--- src/rtl/timer_display_decoder.sv ---
// timer_display_decoder
// Turns the countdown timer's binary seconds and run state into four mm:ss BCD
// digits plus colon/blank attributes for the VGA character renderer. A
// conversion starts on each frame_start pulse. The FSM is idle when it starts.
// The conversion uses repeated subtraction, one step per cycle. All outputs
// update together in a single commit cycle.
//
// Ports:
//   clk          system clock, rising edge
//   rst_n        synchronous active-low reset
//   time_in      remaining seconds, unsigned (clamped to MAX_SECONDS)
//   state_in     00 counting, 01 stopped, 10 (as 01), 11 finished
//   frame_start  one-cycle pulse at start of vertical blank
//   min_tens, min_units, sec_tens, sec_units   BCD digits
//   colon_on     draw the colon glyph
//   blank_digits suppress all digit glyphs
//   digits_valid one-cycle pulse when new outputs commit
//   busy         conversion in progress
//
// Build option: define TIMER_DISPLAY_BLINK_EN to enable the frame counter and
// the blinking colon/digit attributes. When it is undefined, the colon is always
// on and the digits are never blanked.

module timer_display_decoder #(
  parameter int unsigned MAX_SECONDS       = 5999,
  parameter int unsigned BLINK_FRAMES_LOG2 = 5
) (
  input  logic        clk,
  input  logic        rst_n,
  input  logic [15:0] time_in,
  input  logic [1:0]  state_in,
  input  logic        frame_start,
  output logic [3:0]  min_tens,
  output logic [3:0]  min_units,
  output logic [3:0]  sec_tens,
  output logic [3:0]  sec_units,
  output logic        colon_on,
  output logic        blank_digits,
  output logic        digits_valid,
  output logic        busy
);

  localparam int unsigned REM_W  = 13;
  localparam int unsigned MINQ_W = 7;
  localparam int unsigned CNT_W  = BLINK_FRAMES_LOG2 + 1;

  localparam logic [REM_W-1:0]  REM_SIXTY = REM_W'(60);
  localparam logic [REM_W-1:0]  REM_TEN   = REM_W'(10);
  localparam logic [MINQ_W-1:0] MINQ_TEN  = MINQ_W'(10);
  localparam logic [15:0]       MAX_TIME  = 16'(MAX_SECONDS);

  // Capture happens on the IDLE exit edge itself, so MIN is the first working state.
  typedef enum logic [2:0] {
    S_IDLE,
    S_MIN,
    S_SECT,
    S_MINT,
    S_COMMIT
  } state_t;

  state_t state_q, state_d;

  logic [REM_W-1:0]  rem_q;
  logic [MINQ_W-1:0] minq_q;
  logic [3:0]        sect_q;
  logic [3:0]        mint_q;
  logic [1:0]        st_q;
  logic              start_c;
  logic              finished_c;
  logic [REM_W-1:0]  clamped_c;

  assign start_c    = (state_q == S_IDLE) && frame_start && !busy;
  assign finished_c = (st_q == 2'b11);
  assign clamped_c  = (time_in > MAX_TIME) ? REM_W'(MAX_SECONDS) : REM_W'(time_in);

`ifdef TIMER_DISPLAY_BLINK_EN
  logic [CNT_W-1:0] frame_cnt_q;
  logic             phase_q;

  // Frame counter advances on every frame, busy or not.
  always_ff @(posedge clk) begin
    if (!rst_n) begin
      frame_cnt_q <= '0;
    end else if (frame_start) begin
      frame_cnt_q <= frame_cnt_q + CNT_W'(1);
    end
  end
`else
  assign colon_on     = 1'b1;
  assign blank_digits = 1'b0;
`endif

  // State register
  always_ff @(posedge clk) begin
    if (!rst_n) begin
      state_q <= S_IDLE;
    end else begin
      state_q <= state_d;
    end
  end

  // Next-state logic: each phase stays put while a subtraction is still due.
  always_comb begin
    state_d = state_q;
    case (state_q)
      S_IDLE:   if (start_c) state_d = S_MIN;
      S_MIN:    if (rem_q < REM_SIXTY) state_d = S_SECT;
      S_SECT:   if (rem_q < REM_TEN) state_d = S_MINT;
      S_MINT:   if (minq_q < MINQ_TEN) state_d = S_COMMIT;
      S_COMMIT: state_d = S_IDLE;
      default:  state_d = S_IDLE;
    endcase
  end

  // Datapath and registered outputs
  always_ff @(posedge clk) begin
    if (!rst_n) begin
      rem_q        <= '0;
      minq_q       <= '0;
      sect_q       <= '0;
      mint_q       <= '0;
      st_q         <= '0;
      min_tens     <= '0;
      min_units    <= '0;
      sec_tens     <= '0;
      sec_units    <= '0;
      digits_valid <= 1'b0;
      busy         <= 1'b0;
`ifdef TIMER_DISPLAY_BLINK_EN
      phase_q      <= 1'b0;
      colon_on     <= 1'b1;
      blank_digits <= 1'b0;
`endif
    end else begin
      digits_valid <= 1'b0;
      case (state_q)
        S_IDLE: begin
          if (start_c) begin
            rem_q  <= clamped_c;
            minq_q <= '0;
            sect_q <= '0;
            mint_q <= '0;
            st_q   <= state_in;
            busy   <= 1'b1;
`ifdef TIMER_DISPLAY_BLINK_EN
            phase_q <= frame_cnt_q[BLINK_FRAMES_LOG2];
`endif
          end
        end
        S_MIN: begin
          if (rem_q >= REM_SIXTY) begin
            rem_q  <= rem_q - REM_SIXTY;
            minq_q <= minq_q + MINQ_W'(1);
          end
        end
        S_SECT: begin
          if (rem_q >= REM_TEN) begin
            rem_q  <= rem_q - REM_TEN;
            sect_q <= sect_q + 4'd1;
          end
        end
        S_MINT: begin
          if (minq_q >= MINQ_TEN) begin
            minq_q <= minq_q - MINQ_TEN;
            mint_q <= mint_q + 4'd1;
          end
        end
        S_COMMIT: begin
          // Finished state always reads 00:00 whatever the captured time was.
          min_tens     <= finished_c ? 4'd0 : mint_q;
          min_units    <= finished_c ? 4'd0 : minq_q[3:0];
          sec_tens     <= finished_c ? 4'd0 : sect_q;
          sec_units    <= finished_c ? 4'd0 : rem_q[3:0];
          digits_valid <= 1'b1;
          busy         <= 1'b0;
`ifdef TIMER_DISPLAY_BLINK_EN
          case (st_q)
            2'b00: begin
              colon_on     <= ~phase_q;
              blank_digits <= 1'b0;
            end
            2'b11: begin
              colon_on     <= phase_q;
              blank_digits <= phase_q;
            end
            default: begin
              colon_on     <= 1'b1;
              blank_digits <= phase_q;
            end
          endcase
`endif
        end
        default: ;
      endcase
    end
  end

endmodule

--- config.mk ---
export PLATFORM = asap7
export DESIGN_NAME = timer_display_decoder
export DESIGN_NICKNAME = d
export VERILOG_FILES = /design/src/rtl/timer_display_decoder.sv
export SDC_FILE = /design/constraint.sdc
export NUM_CORES = 1
export LEC_CHECK = 0
export ABC_AREA = 1
export BUFFER_PORTS_ARGS = -buffer_cell BUFx2_ASAP7_75t_R
export CORE_ASPECT_RATIO = 1.25
export CORE_MARGIN = 1
export CORE_UTILIZATION = 64
export CORNER = TC
export DETAILED_ROUTE_END_ITERATION = 10
export PLACE_DENSITY_LB_ADDON = 0.08
export SLEW_MARGIN = 30
export SYNTH_ARGS = -nofsm -noshare
export SYNTH_HDL_FRONTEND = slang
export SYNTH_SLANG_ARGS = --single-unit
--- constraint.sdc ---
# times in ps, capacitances in fF
create_clock -name clk -period 630 [get_ports clk]
set_input_delay 63 -clock clk [delete_from_list [all_inputs] [get_ports clk]]
set_output_delay 63 -clock clk [all_outputs]
set_load 2 [all_outputs]
==> results.toml, run 1 <==
[status]
status = "finished, final reports clean"

[synthesis]
avgSynthCellArea_sq_um = 0.1176
seq_area_frac_synth_pct = 29.06
post_synth_main_area_contributors = "DFFHQNx1 29%, OAI21x1 9.1%, NAND2x1 7.2%"
synth_warnings = 1
synth_top_area_share_pct = 29.06
synth_cell_types = 28
yosysTopAreaCell = "DFFHQNx1"
synthesis.area_sq_um = 51.18
synth_nets = 456
syn_inst = 435
ys_seq_elements = 51

[setup_path]
path_class = "reg -> reg"
arrival_ps = 432
timing.rr.start = "state_q[0]$_SDFFE_PN0P_"
cp_cell_sequence = "NAND2x2, NOR2x1, NOR2x1, INVx1, NOR2x1, AND2x2, NOR2x1, AOI21x1"
crit_fanout = 12
crit_path_top_delay_cell = "NOR2x1"
start_kind = "register"
critPathRequiredTime_ps = 676
crit_top_cell = "NOR2x1"
cp-end-kind = "register"
max_stage_delay_ps = 88
startpoint = "state_q[0]$_SDFFE_PN0P_"

[grt]
first_global_vias = 3537
grt_most_used_layer = "M3"
grtUsagem2_pct = 19.10
grt_overflow = 0
grt_pass1_wl_um = 1520
gr-usage-m3_pct = 21.69
grt_max_degree = 26
track_usage_pct = 9.623
gr-usage-m4_pct = 2.181

[routing]
drc_errors = 0
drt-initial-drc-count = 68
firstDrtPassIters = 3
num_vias = 3533
wire_per_inst_um = 1.686
antenna_left = 0
vias_per_cell = 6.567
drt_wl_total_um = 907

[hold_path]
worstHoldPathType = "in -> reg"
min_from = "state_in[1]"

[timing]
rsz0062_at_grt = "false"
relSlewSlack_pct = 52.70
setup-violations-final = 0
finClkSkew_ps = 7.487
fmax_mhz = 2586
tightest_slew_ps = 151.4
slew_violations = 0
finalCriticalPeriod_ps = 386.7
finalHoldViolCount = 0
tns_ps = 0
fin_crit_sh_pct = 61.39

[pwr]
power_frac_seq_pct = 27.0
swShare_pct = 50.03
p_per_area_nw_per_um2 = 11140
p_sw_mw = 0.3099
ir_drop_v = 0.002924
internal_power_mw = 0.3094
pwr-share-comb_pct = 64.6
p_clk_share_pct = 8.4
leakagePower_nw = 45.32

[layout]
layout_common_cells = "68 x INVx1, 51 x DFFHQNx1, 43 x BUFx2"
mostFrequentLayoutCell = "INVx1"
antennaDiodeCount = 0
synthToLayoutAreaGrowth_pct = 8.661
nets = 486
fin_cells = 538
fillers = 437
multi_input_area_sq_um = 31.08
drive_gt1_share_pct = 25.32
regArea_sq_um = 14.87

[die]
fp.dieH_um = 12.00
num_io_pins = 41
num_rows = 36
die_x_um = 9.998
die-area_sq_um = 120.0
core_sq_um = 77.16
initial_core_util_pct = 66.33

[clock_network]
htree_levels = 2
cts_root_buffer = "BUFx2"
cts_buffer_depth = 2
post-cts-setup-buffers = 0
post_cts_resized = 0
hold_buffers = 0
cts_buffers = 5
clk_latency_ps = 62
clock-sinks = 51
path_clk_slew_ps = 51
cts_tree = "built"

[job]
max-cap-violations = 0

[place]
numPortBuffers = 38
placed_cells = 530
dp_hpwl_um = 697.2
routabilityCongestion = 0.5732
## cell families after synthesis
group	Yosys count	synth area share, %
DFF	51	29.06
buffers and inverters	90	10.03
AOI/OAI and AO/OA	127	27.21
other	2	0.1709
and+or+nand+nor	156	30.71
xor gates and xnor gates	9	2.821
## registers in the layout, indices dropped and copies added, names as in the netlist
name,cells
sec_units,4
digits_valid,1
busy,1
min_units,4
minq_q,7
state_q,3
min_tens,4
st_q,2
rem_q,13
sec_tens,4
sect_q,4
mint_q,4
## synth_stat cells (all sizes together)
| cell | count |
|---|---|
| OR2 | 3 |
| AOI21 | 29 |
| NOR3 | 3 |
| TIEHI | 1 |
| OR3 | 7 |
| NAND2 | 47 |
| AO32 | 18 |
| BUF | 18 |
| NOR2 | 50 |
| DFFHQN | 51 |
| AND2 | 20 |
| XOR2 | 9 |
| INV | 72 |
| NAND3 | 11 |
| AND3 | 15 |
| TIELO | 1 |
| OAI21 | 40 |
| OA21 | 19 |
| AO21 | 21 |
## power groups by stage
stage | clock network, mW | registers, mW | logic (mW)
3_3_place_gp | 0 | 0.172 | 0.384
5_1_grt | 0.0552 | 0.169 | 0.419
2_1_floorplan | 0 | 0.168 | 0.374
6_report | 0.0520 | 0.167 | 0.400
3_5_place_dp | 0 | 0.172 | 0.398
4_1_cts | 0.0524 | 0.167 | 0.400
## stage by stage
stage	setup WS [ps]	total power, mW	hold slack (ps)	util (%)	cell area, sq um
floorplan	347.6	0.5414	64.37	-	51.18
global placement	219.3	0.5554	62.55	70.22	54.18
detailed placement	253.4	0.5709	63.21	70.79	54.62
CTS	243.5	0.6197	14.08	72.07	55.61
global route	232.8	0.6434	9.903	72.07	55.61
finish	243.3	0.6194	16.62	72.07	55.61
## worst paths after layout
check | slack, ps | endpoint | cells after the start
setup / recovery | 243 | rem_q[11]$_SDFFE_PN0P_ | 8
hold reg to reg | 62 | min_tens[2]$_SDFFE_PN0P_ | 2
hold / removal | 17 | st_q[1]$_SDFFE_PN0P_ | 2
setup reg to reg | 243 | rem_q[11]$_SDFFE_PN0P_ | 8
## critical path, delay by kind of cell (launching register included)
kind	cells	cell delay, ps
flip-flops	1	83
AO/OA/AOI/OAI	1	14
AND/OR/NAND/NOR	6	238
buffers and inverters	1	34
## area by class of cell
type | instances | area share, %
Sequential cell | 51 | 26.74
Tie cell | 2 | 0.1573
Clock buffer | 6 | 1.023
Clock inverter | 2 | 0.7604
Multi-Input combinational cell | 292 | 55.90
Inverter | 72 | 5.873
Timing Repair Buffer | 41 | 5.768
Tap cell | 72 | 3.776
## routing by layer
metal | share of wire, % | vias to the layer above | wire length [um]
M2 | 36 | 1885 | 323
M1 | - | 1469 | -
M5 | 3.9 | 0 | 35
M4 | 6.1 | 37 | 55
M7 | 0 | - | 0
M6 | 0 | 0 | 0
M3 | 54 | 142 | 493
Note: power is estimated with default switching activity, not from simulation.
==> run 2: changes to the inputs <==
- CORE_UTILIZATION: 64 -> 54
- clock period: 630 -> 350 ps (I/O delays scaled with it)
==> run 2 against run 1 <==
  * Register-to-register slack lost 200 ps
  * Core utilization down 11 points
  * Cell area up 1.9%
  * Via count is 1.1% higher
  * Count of clock-buffer cells in the layout unchanged
  * Die area increased by 15%
  * Non-clock buffer count grew 9
  * First-iteration DRC count down 62%
  * Clock power up 140%
  * Global-route usage decreased by 0.95 points
  * Largest power group unchanged
==> results.toml, run 2 (same netlist as run 1, synthesis figures left out) <==
[clock_network]
clk_latency_ps = 61
cts_tree = "built"
cts_root_buffer = "BUFx4"
path_clk_slew_ps = 33
cts_buffer_depth = 2
htree_levels = 2
clock-sinks = 51
cts_buffers = 5

[routing]
firstDrtPassIters = 3
drt-initial-drc-count = 26
vias_per_cell = 6.438
antenna_left = 0
num_vias = 3573
wire_per_inst_um = 1.677
drt_wl_total_um = 931
drc_errors = 0

[setup_path]
crit_fanout = 11
path_class = "reg -> reg"
cp-end-kind = "register"
critPathRequiredTime_ps = 399
start_kind = "register"
arrival_ps = 356

[layout]
largestRegisters = "rem_q x13, minq_q x7"
synthToLayoutAreaGrowth_pct = 10.77
antennaDiodeCount = 0
fillers = 575
multi_input_area_sq_um = 31.08
largest_reg_flops = 13
top_register = "rem_q"
drive_gt1_share_pct = 26.74
final_area_sq_um = 56.69
nets = 495
regArea_sq_um = 14.87
mostFrequentLayoutCell = "INVx1"
layout_common_cells = "68 x INVx1, 51 x DFFHQNx1, 42 x NAND2x1"

[timing]
setup-violations-final = 0
slew_violations = 0
finalCriticalPeriod_ps = 307.2
tns_ps = 0
finalHoldViolCount = 0
finClkSkew_ps = 4.684
rsz0062_at_grt = "false"
tightest_slew_ps = 107.3
fmax_mhz = 3256
fin_crit_sh_pct = 87.76
relSlewSlack_pct = 66.47

[place]
routabilityCongestion = 0.5934
placed_area_sq_um = 55.35
dp_hpwl_um = 729.6
numPortBuffers = 38

[job]
max-cap-violations = 0

[die]
die_x_um = 10.71
initial_core_util_pct = 54.84
die-area_sq_um = 137.9
fp.dieH_um = 12.88
core_sq_um = 93.31
num_rows = 40
num_io_pins = 41

[pwr]
leakagePower_nw = 46.95
power.total_mw = 1.143
ir_drop_v = 0.008419
p_per_area_nw_per_um2 = 20170

[status]
status = "finished, final reports clean"

[hold_path]
worstHoldPathType = "in -> reg"

[grt]
grt_overflow = 0
grt_pass1_wl_um = 1546
grt_max_degree = 24
track_usage_pct = 8.677
first_global_vias = 3492
## run 2: cell type report
class | count | area share, %
tie cells | 2 | 0.1543
repair buffers | 50 | 6.790
clock buffers | 6 | 1.672
multi-input cells | 292 | 54.84
inverters | 72 | 5.761
clock inverters | 2 | 0.4372
flip-flops and latches | 51 | 26.23
well taps | 80 | 4.115
## run 2: final timing paths
path	slack, ps	endpoint	cells after the start	from
hold / removal	2	minq_q[0]$_SDFFE_PN0P_	2	rst_n
setup reg to reg	43	minq_q[1]$_SDFFE_PN0P_	9	rem_q[3]$_SDFFE_PN0P_
setup / recovery	43	minq_q[1]$_SDFFE_PN0P_	9	rem_q[3]$_SDFFE_PN0P_
hold reg to reg	63	min_tens[2]$_SDFFE_PN0P_	2	min_tens[2]$_SDFFE_PN0P_
## run 2: timing repair
item                                   4_1_cts  5_1_grt
setup buffers                                0        0
hold buffers                                 2        0
gates resized for setup                      0        0
endpoints found under the hold margin        2        0
## run 2: metrics by stage
stage,cells,util [%],worst slack [ps],hold slack [ps]
CTS,555,60.75,43.18,0.8802
global route,555,60.75,26.35,1.024
detailed placement,545,59.31,44.29,62.49
global placement,545,59.31,48.18,62.46
finish,555,60.75,42.83,2.032
floorplan,435,-,67.63,45.84
## run 2: power breakdown
part           total [mW]  internal [mW]  switching (mW)  leakage, nW
combinational       0.717          0.280           0.437         34.0
clock               0.124         0.0591          0.0654         1.65
sequential          0.302          0.246          0.0559         11.3
## run 2: layer usage
metal | vias to the layer above | wire length [um] | global-route usage, %
M1 | 1487 | - | -
M2 | 1921 | 346 | 17.92
M3 | 145 | 495 | 19.39
M4 | 20 | 68 | 2.307
M5 | 0 | 21 | 2.097
M6 | 0 | 0 | 0
M7 | - | 0 | 0
## run 2: worst max-delay path, cell delays in order, from the launching register on
cell and delay, ps:
DFFHQNx1 78, NOR2x2 28, AOI21x1 29, NAND2x2 26, OAI21x1 21, NOR2x1 22, NOR2x1 13, BUFx3 33
AND2x2 28, NOR2x1 11
